<file path="config.mk">
export PLATFORM = ihp-sg13g2
export DESIGN_NAME = pc_sequencer
export DESIGN_NICKNAME = d
export VERILOG_FILES = /design/src/rtl/pc_sequencer.sv
export SDC_FILE = /design/constraint.sdc
export NUM_CORES = 1
export LEC_CHECK = 0
export BUFFER_PORTS_ARGS = -buffer_cell sg13g2_buf_2
export CORE_UTILIZATION = 25
export DETAILED_ROUTE_END_ITERATION = 10
export MAX_ROUTING_LAYER = Metal4
export PLACE_DENSITY_LB_ADDON = 0.3
export SKIP_CTS_REPAIR_TIMING = 1
export SLEW_MARGIN = 20
export SYNTH_ARGS = -nofsm -noshare
export SYNTH_HDL_FRONTEND = slang
export SYNTH_SLANG_ARGS = --single-unit
</file>
<file path="constraint.sdc">
create_clock -name clk -period 2.2 [get_ports clk]
set_input_delay 0.33 -clock clk [delete_from_list [all_inputs] [get_ports clk]]
set_output_delay 0.33 -clock clk [all_outputs]
set_load 0.01 [all_outputs]
</file>
<file path="src/rtl/pc_sequencer.sv">
// Program-counter sequencer: fetches one instruction at a time over a req/ack handshake,
// issues it to decode and resolves jump-class opcodes against register-file operands.
module pc_sequencer #(
    parameter logic [15:0] RESET_PC   = 16'h0000,
    parameter logic [2:0]  JUMP_CLASS = 3'b110,
    parameter logic [4:0]  HALT_OP    = 5'b11111,
    parameter bit          SIGNED_CMP = 1'b1
) (
    input  logic        clk,
    input  logic        rst,
    input  logic        run,
    input  logic        stall,
    output logic        fetch_req,
    output logic [15:0] fetch_addr,
    input  logic        fetch_ack,
    input  logic [15:0] fetch_data,
    output logic        instr_valid,
    output logic [15:0] instr,
    input  logic        issue_ready,
    input  logic        branch_valid,
    input  logic [15:0] operand_a,
    input  logic [15:0] operand_b,
    input  logic [15:0] target,
    output logic [15:0] pc,
    output logic        taken,
    output logic        halted
);

    typedef enum logic [2:0] {
        IDLE,
        FETCH,
        ISSUE,
        RESOLVE,
        HALT
    } state_t;

    state_t      state, state_next;
    logic [15:0] pc_next, instr_next, pc_inc;
    logic        taken_next;
    logic        a_gt_b, a_lt_b, cond;
    logic [4:0]  op;

    assign op     = instr[15:11];
    assign pc_inc = pc + 16'd1;

    always_comb begin
        if (SIGNED_CMP) begin
            a_gt_b = $signed(operand_a) > $signed(operand_b);
            a_lt_b = $signed(operand_a) < $signed(operand_b);
        end else begin
            a_gt_b = operand_a > operand_b;
            a_lt_b = operand_a < operand_b;
        end
        case (op[1:0])
            2'b00:   cond = a_gt_b;
            2'b01:   cond = a_lt_b;
            2'b10:   cond = (operand_a == operand_b);
            default: cond = 1'b1;
        endcase
    end

    always_comb begin
        state_next = state;
        pc_next    = pc;
        instr_next = instr;
        taken_next = 1'b0;
        case (state)
            IDLE: begin
                if (run && !stall) state_next = FETCH;
            end
            // An ack always wins over stall once the request is outstanding.
            FETCH: begin
                if (fetch_ack) begin
                    instr_next = fetch_data;
                    state_next = ISSUE;
                end
            end
            ISSUE: begin
                if (issue_ready) begin
                    if (op == HALT_OP) begin
                        pc_next    = pc_inc;
                        state_next = HALT;
                    end else if (op[4:2] == JUMP_CLASS) begin
                        state_next = RESOLVE;
                    end else begin
                        pc_next    = pc_inc;
                        state_next = stall ? IDLE : FETCH;
                    end
                end
            end
            RESOLVE: begin
                if (branch_valid) begin
                    pc_next    = cond ? target : pc_inc;
                    taken_next = cond;
                    state_next = stall ? IDLE : FETCH;
                end
            end
            HALT: begin
                if (run && !stall) state_next = FETCH;
            end
            default: state_next = IDLE;
        endcase
    end

    always_ff @(posedge clk or posedge rst) begin
        if (rst) begin
            state <= IDLE;
            pc    <= RESET_PC;
            instr <= '0;
            taken <= 1'b0;
        end else begin
            state <= state_next;
            pc    <= pc_next;
            instr <= instr_next;
            taken <= taken_next;
        end
    end

    assign fetch_req   = (state == FETCH);
    assign fetch_addr  = pc;
    assign instr_valid = (state == ISSUE);
    assign halted      = (state == HALT);

endmodule
</file>
==> results of run 1 <==
power by group:
group	switching [mW]	internal (mW)	total, mW
clock	0.163	0.155	0.319
combinational	0.515	0.445	0.960
sequential	0.138	1.19	1.33
total	0.815	1.79	2.61
logic make-up (layout without fill, tap and decap cells):
| group | Yosys count | in the layout | synth area share |
|---|---|---|---|
| buffers and inverters | 56 | 185 | 0.0791 |
| muxes | 19 | 19 | 0.0748 |
| and+or+nand+nor | 133 | 133 | 0.277 |
| DFF | 36 | 36 | 0.383 |
| xor gates and xnor gates | 8 | 8 | 0.0252 |
| AOI/OAI and AO/OA | 69 | 69 | 0.161 |
per-layer routing:
| layer | GRT usage | vias up | share of wire |
|---|---|---|---|
| Metal1 | - | 1408 | - |
| Metal3 | 0.0931 | 77 | 0.45 |
| Metal2 | 0.140 | 1187 | 0.52 |
| Metal5 | - | - | 0 |
| Metal4 | 0.00141 | 0 | 0.029 |
cell usage in the layout (no fill, tap or decap), drive strengths merged:
master | Yosys | layout
buf | 28 | 153
dfrbpq | 36 | 36
inv | 28 | 32
o21ai | 31 | 31
mux2 | 19 | 19
nand2 | 19 | 19
nand2b | 19 | 19
nor2 | 17 | 17
a221oi | 14 | 14
and2 | 14 | 14
a21oi | 14 | 14
nand3 | 11 | 11
nand4 | 11 | 11
nor4 | 10 | 10
nor3 | 9 | 9
nand3b | 8 | 8
nor2b | 8 | 8
a22oi | 7 | 7
xor2 | 5 | 5
a21o | 3 | 3
xnor2 | 3 | 3
or4 | 2 | 2
and4 | 2 | 2
or2 | 2 | 2
and3 | 1 | 1
sequential cells by signal, indices dropped and copies added, names as in the netlist:
| register | cells |
|---|---|
| state | 3 |
| fetch_addr | 16 |
| instr | 16 |
| taken | 1 |
cells in the mapped netlist (3+ instances only):
master | count | area [um^2]
nand3b_1 | 8 | 102
nor3_1 | 8 | 72.6
nor4_1 | 8 | 87.1
a22oi_1 | 7 | 75.9
nand2_1 | 19 | 138
nor2_1 | 16 | 116
and2_2 | 3 | 32.7
buf_1 | 26 | 189
nand3_1 | 11 | 99.8
a21oi_1 | 11 | 99.8
and2_1 | 11 | 99.8
inv_1 | 28 | 152
xor2_1 | 5 | 72.6
nand4_1 | 11 | 120
xnor2_1 | 3 | 43.5
dfrbpq_1 | 36 | 1760
a21o_1 | 3 | 38.1
a221oi_1 | 14 | 203
mux2_1 | 19 | 345
nand2b_1 | 18 | 163
nor2b_1 | 8 | 72.6
o21ai_1 | 31 | 281
a21oi_2 | 3 | 43.5
path summary, 6_finish.rpt:
path | startpoint | endpoint | slack [ns] | depth (start not counted)
setup / recovery | operand_b[11] | fetch_addr[10] | 0.41 | 10
hold / removal | fetch_data[12] | instr[12] | 0.26 | 3
setup reg to reg | fetch_addr[2] | fetch_addr[14] | 0.46 | 9
hold reg to reg | instr[9] | instr[9] | 0.32 | 1
max in group asynchronous | rst | fetch_addr[5] | 1.27 | 4
min in group asynchronous | rst | instr[10] | 0.39 | 2
layout make-up:
type / count / area share
multi-input cells: 229 / 0.426
flip-flops and latches: 36 / 0.303
repair buffers: 144 / 0.218
inverters: 28 / 0.0262
clock buffers: 9 / 0.0225
clock inverters: 4 / 0.00374
worst max-delay path, cell delays in order:
cell      delay [ns]
buf_2           0.06
nand2b_2        0.11
a221oi_1        0.18
or4_1           0.14
nand3_1         0.16
and2_1          0.14
a21o_1          0.21
o21ai_1         0.27
mux2_1          0.22
a22oi_1         0.07
==> summary.txt, run 1 <==
Run status
  • Outcome: finished clean

Finish
  • # diodes: 0
  • Multi-input logic area: 0.00248 mm^2
  • Sequential cell area: 0.00176 mm^2
  • Layout area overhead: 26.2%
  • Fraction of layout cells with a size suffix above 1: 0.318
  • Fin cells: 450
  • FILL cells: 1217
  • Core Util, Final: 0.325
  • Fin area: 0.00582 mm^2
  • Final net count: 519

Drt
  • Vias: 2672
  • DRT Metal2 WL: 6.36 mm
  • Via density: 5.94
  • Pre-antenna DRT Iters: 4
  • Final wirelength: 12.3 mm
  • Metal4 WL: 363 um
  • Drt drc: 0
  • Drt wl/cell: 27.4 um
  • Initial drt markers: 117
  • Final ANT Viol Nets: 0
  • Metal3 wire length: 5.60 mm

Floorplan
  • Site row count: 35
  • Die height: 171 um
  • Core Region: 0.0179 mm^2
  • Die X-Extent: 171 um
  • Die ar.: 0.0292 mm^2
  • Starting density of the core: 0.257
  • IO Pins: 123
  • N_taps: 0

STA
  • Number of max-fanout violations in the final report: 0
  • Slew Limit Fails: 0
  • Final Skew: 0.00856 ns
  • Worst Tran Pin Value: 0.304 ns
  • Tmin final: 1.79 ns
  • Achievable Freq: 558 MHz
  • # setup viols final: 0
  • RSZ-0062 raised after global routing: no
  • Worst rel slew slack: 0.879
  • Final hold vios: 0
  • Hold WS: 0.259 ns
  • Setup_tns: 0 ns
  • Tcrit/Tclk final: 0.815
  • Worst setup margin: 0.406 ns

Power
  • Power per standard cell area: 448 mW/mm^2
  • Tot Pwr: 2.61 mW
  • IR drop worst, VDD: 3.61 mV
  • Leakage dissipation: 778 nW

Worst hold path
  • HP Class: in -> reg

GRT
  • Initial antenna violation count: 0
  • First-pass GRT wire length: 18.8 mm
  • GRT overflow: 0
  • All-layer global routing usage: 0.0793
  • Pin count of the biggest net entering global routing: 9
  • Vias in the first global route: 2815

Clock network
  • Root Driver: buf_4
  • Num CTS Buffers: 9
  • Clock Sinks: 36
  • H-tree Lvls: 3
  • CTS clk-pin slew, worst paths: 0.04 ns
  • Max clock buf depth: 2
  • Worst skew pair latency: 0.23 ns
  • CTS tree: built

Worst setup path
  • CP Max Fanout: 6
  • Data arrival time of the worst path: 1.89 ns
  • Worst Path Required: 2.30 ns
  • CP endpoint kind: register
  • WS Path Type: in -> reg
  • Startpoint types: input port

Logic synthesis
  • Count of different cell masters after synthesis: 33
  • Syn nets: 392
  • Register area share after synthesis: 0.383
  • Syn. warnings: 1
  • Synthesized cell area: 0.00461 mm^2
  • Syn avg cell area: 14.4 um^2
  • Post-synth top flop: dfrbpq_1
  • Post-Syn Instances: 321
  • Synth Register Bits: 36

Place
  • Post-place setup slack: 0.169 ns
  • Placed Area: 0.00566 mm^2
  • DPL Wire Length: 10.3 mm
  • PortBufs: 122
  • GP Congestion: 0.678
  • Placed cells: 437

Flow run
  • Maxcap violations: 0
(Power assumes the default switching activity.)
==> run 2, diff against run 1 <==
ABC_AREA = 1   (was unset)
clock period = 1.7 ns   (was 2.2 ns; I/O delays follow)
==> run 2 against run 1 <==
Compared with the run above: sequential power grew 38%; wire length down 7.3%; core utilization grew 2.0 points; count of clock-buffer cells in the layout did not move; non-clock buffer count up 26; global-route usage fell by 0.26 points; largest power group unchanged; total power up 44%; combinational power up 57%; highest routed layer unchanged.
==> summary.txt, run 2 <==
Run status
  • Outcome: finished clean (unchanged)

Clock network
  • Clock Sinks: 36 (unchanged)
  • Num CTS Buffers: 9 (unchanged)
  • CTS clk-pin slew, worst paths: 0.05 ns (was 0.04 ns)
  • Root Driver: buf_4 (unchanged)
  • Worst skew pair latency: 0.23 ns (about the same)
  • CTS tree: built (unchanged)
  • H-tree Lvls: 3 (unchanged)
  • Max clock buf depth: 2 (unchanged)

Drt
  • Final wirelength: 11.4 mm (was 12.3 mm)
  • Metal4 WL: 58 um (was 363 um)
  • Pre-antenna DRT Iters: 4 (unchanged)
  • Final ANT Viol Nets: 0 (unchanged)
  • DRT Metal2 WL: 6.06 mm (was 6.36 mm)
  • Metal3 wire length: 5.30 mm (was 5.60 mm)
  • Initial drt markers: 80 (was 117)
  • Top Metal Used: Metal4 (unchanged)
  • Via density: 5.06 (was 5.94)
  • Drt wl/cell: 23.3 um (was 27.4 um)
  • Vias: 2481 (was 2672)
  • Drt drc: 0 (unchanged)

Finish
  • # diodes: 0 (unchanged)
  • Commonest non-fill, non-tap cell in the layout: buf_2 (unchanged)
  • Final net count: 559 (was 519)
  • FILL cells: 1164 (was 1217)
  • Core Util, Final: 0.345 (was 0.325)
  • Multi-input logic area: 0.00219 mm^2 (was 0.00248 mm^2)
  • Most frequent cells in the layout: buf_2 (125), nand2_1 (71), inv_1 (46) (was buf_2 (123), dfrbpq_1 (36), inv_1 (32))
  • Fraction of layout cells with a size suffix above 1: 0.316 (was 0.318)
  • Layout area overhead: 33.5% (was 26.2%)
  • Sequential cell area: 0.00176 mm^2 (unchanged)

STA
  • Slew Limit Fails: 0 (unchanged)
  • Final Skew: 0.00733 ns (was 0.00856 ns)
  • Achievable Freq: 627 MHz
  • Tcrit/Tclk final: 0.938
  • Setup_tns: 0 ns (unchanged)
  • Worst Tran Pin Value: 0.236 ns (was 0.304 ns)
  • Worst rel slew slack: 0.906 (was 0.879)
  • Final hold vios: 0 (unchanged)
  • RSZ-0062 raised after global routing: yes (was no)
  • Tmin final: 1.59 ns
  • # setup viols final: 0 (unchanged)
  • Number of max-fanout violations in the final report: 0 (unchanged)

Worst setup path
  • Worst Path Required: 1.82 ns (was 2.30 ns)
  • CP Max Fanout: 2 (was 6)
  • R2R Setup Slk: 0.11 ns (was 0.46 ns)
  • WS Path Type: reg -> reg (was in -> reg)
  • FF-to-FF path depth: 17 (was 9)
  • Worst flop-to-flop path startpoint: fetch_addr[0] (was fetch_addr[2])
  • CP endpoint kind: register (unchanged)
  • Data arrival time of the worst path: 1.71 ns (was 1.89 ns)
  • Startpoint types: register (was input port)
  • Worst r2r dst: fetch_addr[14] (unchanged)

Floorplan
  • Die ar.: 0.0280 mm^2 (was 0.0292 mm^2)
  • Die X-Extent: 167 um (was 171 um)
  • Die height: 167 um (was 171 um)
  • IO Pins: 123 (unchanged)
  • Site row count: 34 (was 35)
  • Starting density of the core: 0.258 (was 0.257)
  • N_taps: 0 (unchanged)
  • Core Region: 0.0170 mm^2 (was 0.0179 mm^2)

GRT
  • First-pass GRT wire length: 17.4 mm (was 18.8 mm)
  • All-layer global routing usage: 0.0767 (was 0.0793)
  • Pin count of the biggest net entering global routing: 9 (unchanged)
  • Initial antenna violation count: 0 (unchanged)
  • Vias in the first global route: 2677 (was 2815)
  • GRT overflow: 0 (unchanged)

Logic synthesis
  • Count of different cell masters after synthesis: 27 (was 33)
  • Syn nets: 403 (was 392)
  • Dominant cell type by area after synthesis: dfrbpq_1 (unchanged)
  • Register area share after synthesis: 0.402 (was 0.383)
  • Top cells by count, synth: nand2_1 (71), inv_1 (42), nand3_1 (39) (was dfrbpq_1 (36), o21ai_1 (31), inv_1 (28))
  • Syn avg cell area: 13.2 um^2 (was 14.4 um^2)
  • Top area cells in the synthesized netlist: dfrbpq_1 (40%), nand2_1 (12%), nand3_1 (8.1%) (was dfrbpq_1 (38%), mux2_1 (7.5%), o21ai_1 (6.1%))
  • Post-synth top flop: dfrbpq_1 (unchanged)
  • Top cell type's share of synthesized area: 0.402 (was 0.383)
  • Post-Syn Instances: 332 (was 321)
  • Synthesized cell area: 0.00438 mm^2 (was 0.00461 mm^2)
  • Syn. warnings: 1 (unchanged)
  • Top-count cell post-synth: nand2_1 (was dfrbpq_1)
  • Synth Register Bits: 36 (unchanged)

Power
  • Power per standard cell area: 643 mW/mm^2 (was 448 mW/mm^2)
  • IR drop worst, VDD: 6.93 mV (was 3.61 mV)
  • Leakage dissipation: 718 nW (was 778 nW)
  • Tot Pwr: 3.76 mW (was 2.61 mW)

Place
  • GP Congestion: 0.666 (was 0.678)
  • DPL Wire Length: 9.53 mm (was 10.3 mm)
  • PortBufs: 122 (unchanged)

Flow run
  • Maxcap violations: 0 (unchanged)

Worst hold path
  • WHS Path Cells: 3 (unchanged)
  • HP Class: in -> reg (unchanged)
  • Hold Path Sink: taken (was instr[12])
  • Min-delay src: branch_valid (was fetch_data[12])
run 2: cell types whose count changed after synthesis, moves of 11 or more:
| cell | change |
|---|---|
| nand2_1 | +52 |
| nand3_1 | +28 |
| o21ai_1 | -23 |
| a221oi_1 | -14 |
| inv_1 | +14 |
| nand2b_1 | -11 |
run 2: how the worst max path moves through the flow:
stage,depth (start not counted),to,slack [ns],from
final,17,fetch_addr[14],0.11,fetch_addr[0]
after global routing,17,fetch_addr[14],-0.03,fetch_addr[0]
after CTS,17,fetch_addr[15],0.09,fetch_addr[2]
after detailed placement,13,fetch_addr[2],-0.06,operand_b[14]
after global placement,13,fetch_addr[3],-0.03,operand_b[13]
after floorplan,17,fetch_addr[15],0.12,fetch_addr[0]
run 2: logic make-up (layout without fill, tap and decap cells):
family,Yosys count,after routing,share of synthesized area
simple gates,176,176,0.340
xor+xnor,17,17,0.0563
compound gates,21,21,0.0455
flops,36,36,0.402
buf+inv,68,226,0.0977
mux,14,14,0.0579
run 2: worst max-delay path, cell delays in order (launching register included):
cell      delay (ns)
dfrbpq_1        0.19
nand3_1         0.13
nor2_2          0.10
nand2_2         0.08
nor2_2          0.09
nand2_2         0.07
nor2_2          0.08
nand2_2         0.06
nor2b_2         0.07
nand2_2         0.07
nor2_2          0.08
nand2_2         0.06
nor2_2          0.08
buf_1           0.09
xnor2_1         0.08
nand2_1         0.06
nand3_1         0.04
nand2_1         0.05
run 2: where the power goes:
group / switching [mW] / total [mW] / internal, mW
clock network: 0.214 / 0.416 / 0.201
logic: 0.779 / 1.51 / 0.733
registers: 0.187 / 1.84 / 1.65
total: 1.18 / 3.76 / 2.58
run 2: layer usage:
metal   up-vias  global-route usage
Metal1     1376                   -
Metal2     1088               0.134
Metal3       17              0.0912
Metal4        0                   0
Metal5        -                   -
run 2: layout make-up:
class                      instances  area share
timing repair buffer             170       0.258
multi-input combinational        228       0.375
sequential                        36       0.301
clock buffer                       9      0.0223
inverter                          43      0.0403
clock inverter                     4     0.00372
run 2: stage by stage:
| step | std cells | hold slack (ns) | area [um^2] | worst slack [ns] |
|---|---|---|---|---|
| 6_report | 490 | 0.191 | 5850 | 0.105 |
| 4_1_cts | 482 | 0.176 | 5790 | 0.0857 |
| 2_1_floorplan | 332 | 0.313 | 4380 | 0.120 |
| 5_1_grt | 490 | 0.166 | 5850 | -0.0319 |
| 3_5_place_dp | 469 | 0.309 | 5640 | -0.0562 |
| 3_3_place_gp | 469 | 0.308 | 5640 | -0.0267 |
==> run 3, diff against run 2 <==
BUFFER_PORTS_ARGS = -buffer_cell sg13g2_buf_1   (was -buffer_cell sg13g2_buf_2)
CORE_UTILIZATION = 49   (was 25)
==> run 3 against run 2 <==
Compared with the run above: combinational power shrank 9%; critical endpoint is now fetch_addr[15]; total power shrank 4.2%; via count shrank 4.1%; global-route usage grew 3.6 points; fmax grew 2.5%.
==> summary.txt, run 3 (synthesis gave the netlist of run 2 again) <==
Drt
  • Final wirelength: 9.72 mm (was 11.4 mm)
  • Pre-antenna DRT Iters: 4 (unchanged)
  • Final ANT Viol Nets: 0 (unchanged)
  • Drt drc: 0 (unchanged)
  • DRT Metal2 WL: 5.19 mm (was 6.06 mm)
  • Drt wl/cell: 20.7 um (was 23.3 um)
  • Via density: 5.06 (about the same)
  • Metal3 wire length: 4.47 mm (was 5.30 mm)
  • Vias: 2380 (was 2481)
  • Metal4 WL: 62 um (was 58 um)
  • Initial drt markers: 104 (was 80)

Finish
  • Sequential cell area: 0.00176 mm^2 (unchanged)
  • Fraction of layout cells with a size suffix above 1: 0.0660 (was 0.316)
  • FILL cells: 488 (was 1164)
  • # diodes: 0 (unchanged)
  • Most frequent cells in the layout: buf_1 (145), nand2_1 (71), inv_1 (46) (was buf_2 (125), nand2_1 (71), inv_1 (46))
  • Multi-input logic area: 0.00219 mm^2 (unchanged)
  • Final net count: 539 (was 559)
  • Layout area overhead: 24.9% (was 33.5%)
  • Commonest non-fill, non-tap cell in the layout: buf_1 (was buf_2)

Place
  • GP Congestion: 0.709 (was 0.666)
  • PortBufs: 122 (unchanged)
  • DPL Wire Length: 8.30 mm (was 9.53 mm)

Power
  • Power per standard cell area: 659 mW/mm^2 (was 643 mW/mm^2)
  • Combinational Power Share: 0.382 (was 0.401)
  • IR drop worst, VDD: 7.88 mV (was 6.93 mV)
  • Leakage dissipation: 211 nW (was 718 nW)
  • Clock share of power: 0.112 (was 0.110)
  • Switch Pwr: 1.15 mW (was 1.18 mW)
  • Switch share: 0.318 (was 0.313)
  • Tot Pwr: 3.61 mW (was 3.76 mW)
  • Seq pwr share: 0.507 (was 0.488)
  • Cell Int Power: 2.46 mW (was 2.58 mW)

Flow run
  • Maxcap violations: 0 (unchanged)

GRT
  • Vias in the first global route: 2578 (was 2677)
  • First-pass GRT wire length: 15.3 mm (was 17.4 mm)
  • Initial antenna violation count: 0 (unchanged)
  • GRT overflow: 0 (unchanged)
  • All-layer global routing usage: 0.112 (was 0.0767)
  • Pin count of the biggest net entering global routing: 9 (unchanged)

STA
  • # setup viols final: 0 (unchanged)
  • Worst Tran Pin Value: 0.268 ns (was 0.236 ns)
  • Hold WS: 0.210 ns (was 0.191 ns)
  • Worst rel slew slack: 0.893 (was 0.906)
  • Tmin final: 1.56 ns (was 1.59 ns)
  • Number of max-fanout violations in the final report: 0 (unchanged)
  • Tcrit/Tclk final: 0.915 (was 0.938)
  • Final Skew: 0.00606 ns (was 0.00733 ns)
  • RSZ-0062 raised after global routing: no (was yes)
  • Achievable Freq: 643 MHz (was 627 MHz)
  • Slew Limit Fails: 0 (unchanged)
  • Final hold vios: 0 (unchanged)

Worst setup path
  • Worst Path Required: 1.81 ns (was 1.82 ns)
  • Data arrival time of the worst path: 1.67 ns (was 1.71 ns)
  • WS Path Type: reg -> reg (unchanged)
  • CP endpoint kind: register (unchanged)
  • FF-to-FF path depth: 17 (unchanged)
  • Startpoint types: register (unchanged)
  • CP Max Fanout: 2 (unchanged)

Clock network
  • Num CTS Buffers: 9 (unchanged)
  • Root Driver: buf_4 (unchanged)
  • Max clock buf depth: 2 (unchanged)
  • H-tree Lvls: 3 (unchanged)
  • Clock Sinks: 36 (unchanged)
  • Worst skew pair latency: 0.22 ns (was 0.23 ns)
  • CTS tree: built (unchanged)
  • CTS clk-pin slew, worst paths: 0.04 ns (was 0.05 ns)

Worst hold path
  • HP Class: in -> reg (unchanged)
  • WHS Path Cells: 3 (unchanged)

Floorplan
  • IO Pins: 123 (unchanged)
  • Core Region: 0.00853 mm^2 (was 0.0170 mm^2)
  • Starting density of the core: 0.514 (was 0.258)
  • Die ar.: 0.0168 mm^2 (was 0.0280 mm^2)
  • Die X-Extent: 130 um (was 167 um)
  • N_taps: 0 (unchanged)
  • Site row count: 24 (was 34)
  • Die height: 130 um (was 167 um)

Run status
  • Outcome: finished clean (unchanged)
==> run 3: cell types whose count changed in the layout (fill, tap and decap cells not counted) <==
cell	delta
buf_4	-1
buf_2	-123
buf_1	+104
==> run 3: metrics by stage <==
stage | worst slack (ns) | area (um^2) | TNS, ns | util | std cells
3_3_place_gp | -0.00700 | 5300 | -0.0180 | 0.621 | 454
6_report | 0.144 | 5480 | 0 | 0.642 | 470
4_1_cts | 0.117 | 5450 | 0 | 0.639 | 467
5_1_grt | 0.00457 | 5480 | 0 | 0.642 | 470
3_5_place_dp | -0.0257 | 5300 | -0.0935 | 0.621 | 454
2_1_floorplan | 0.120 | 4380 | 0 | - | 332
==> run 3: area by class of cell <==
class | count | area share
Multi-Input combinational cell | 228 | 0.400
Sequential cell | 36 | 0.322
Timing Repair Buffer | 150 | 0.207
Inverter | 43 | 0.0431
Clock buffer | 9 | 0.0239
Clock inverter | 4 | 0.00398
==> run 3: power groups by stage <==
stage	clock, mW	combinational [mW]	sequential [mW]
6_report	0.403	1.38	1.83
3_5_place_dp	0	1.39	1.84
4_1_cts	0.411	1.39	1.83
3_3_place_gp	0	1.35	1.83
5_1_grt	0.451	1.54	1.87
2_1_floorplan	0	0.817	1.89
==> run 3: routing by layer <==
layer	up-vias	share of wire	track usage
Metal5	-	0	-
Metal3	21	0.46	0.133
Metal2	1024	0.53	0.197
Metal4	0	0.0064	0
Metal1	1335	-	-
==> run 3: final timing paths <==
path / slack [ns] / endpoint / startpoint
max in group asynchronous: 0.88 / fetch_addr[10] / rst
min in group asynchronous: 0.37 / instr[7] / rst
worst max-delay path: 0.14 / fetch_addr[15] / fetch_addr[0]
worst max register to register: 0.14 / fetch_addr[15] / fetch_addr[0]
worst min-delay path: 0.21 / taken / branch_valid
worst min register to register: 0.32 / fetch_addr[3] / fetch_addr[3]
==> run 3: worst max-delay path: stages (launching register included) <==
cell      delay, ns
dfrbpq_1       0.19
nand3_1        0.11
nor2_2         0.10
nand2_2        0.07
nor2_2         0.08
nand2_2        0.07
nor2_2         0.08
nand2_2        0.07
nor2b_2        0.07
nand2_2        0.07
nor2_2         0.08
nand2_2        0.07
nor2_2         0.08
nand2_2        0.05
xor2_1         0.10
nand2_1        0.05
nand3_1        0.07
nand2_1        0.04
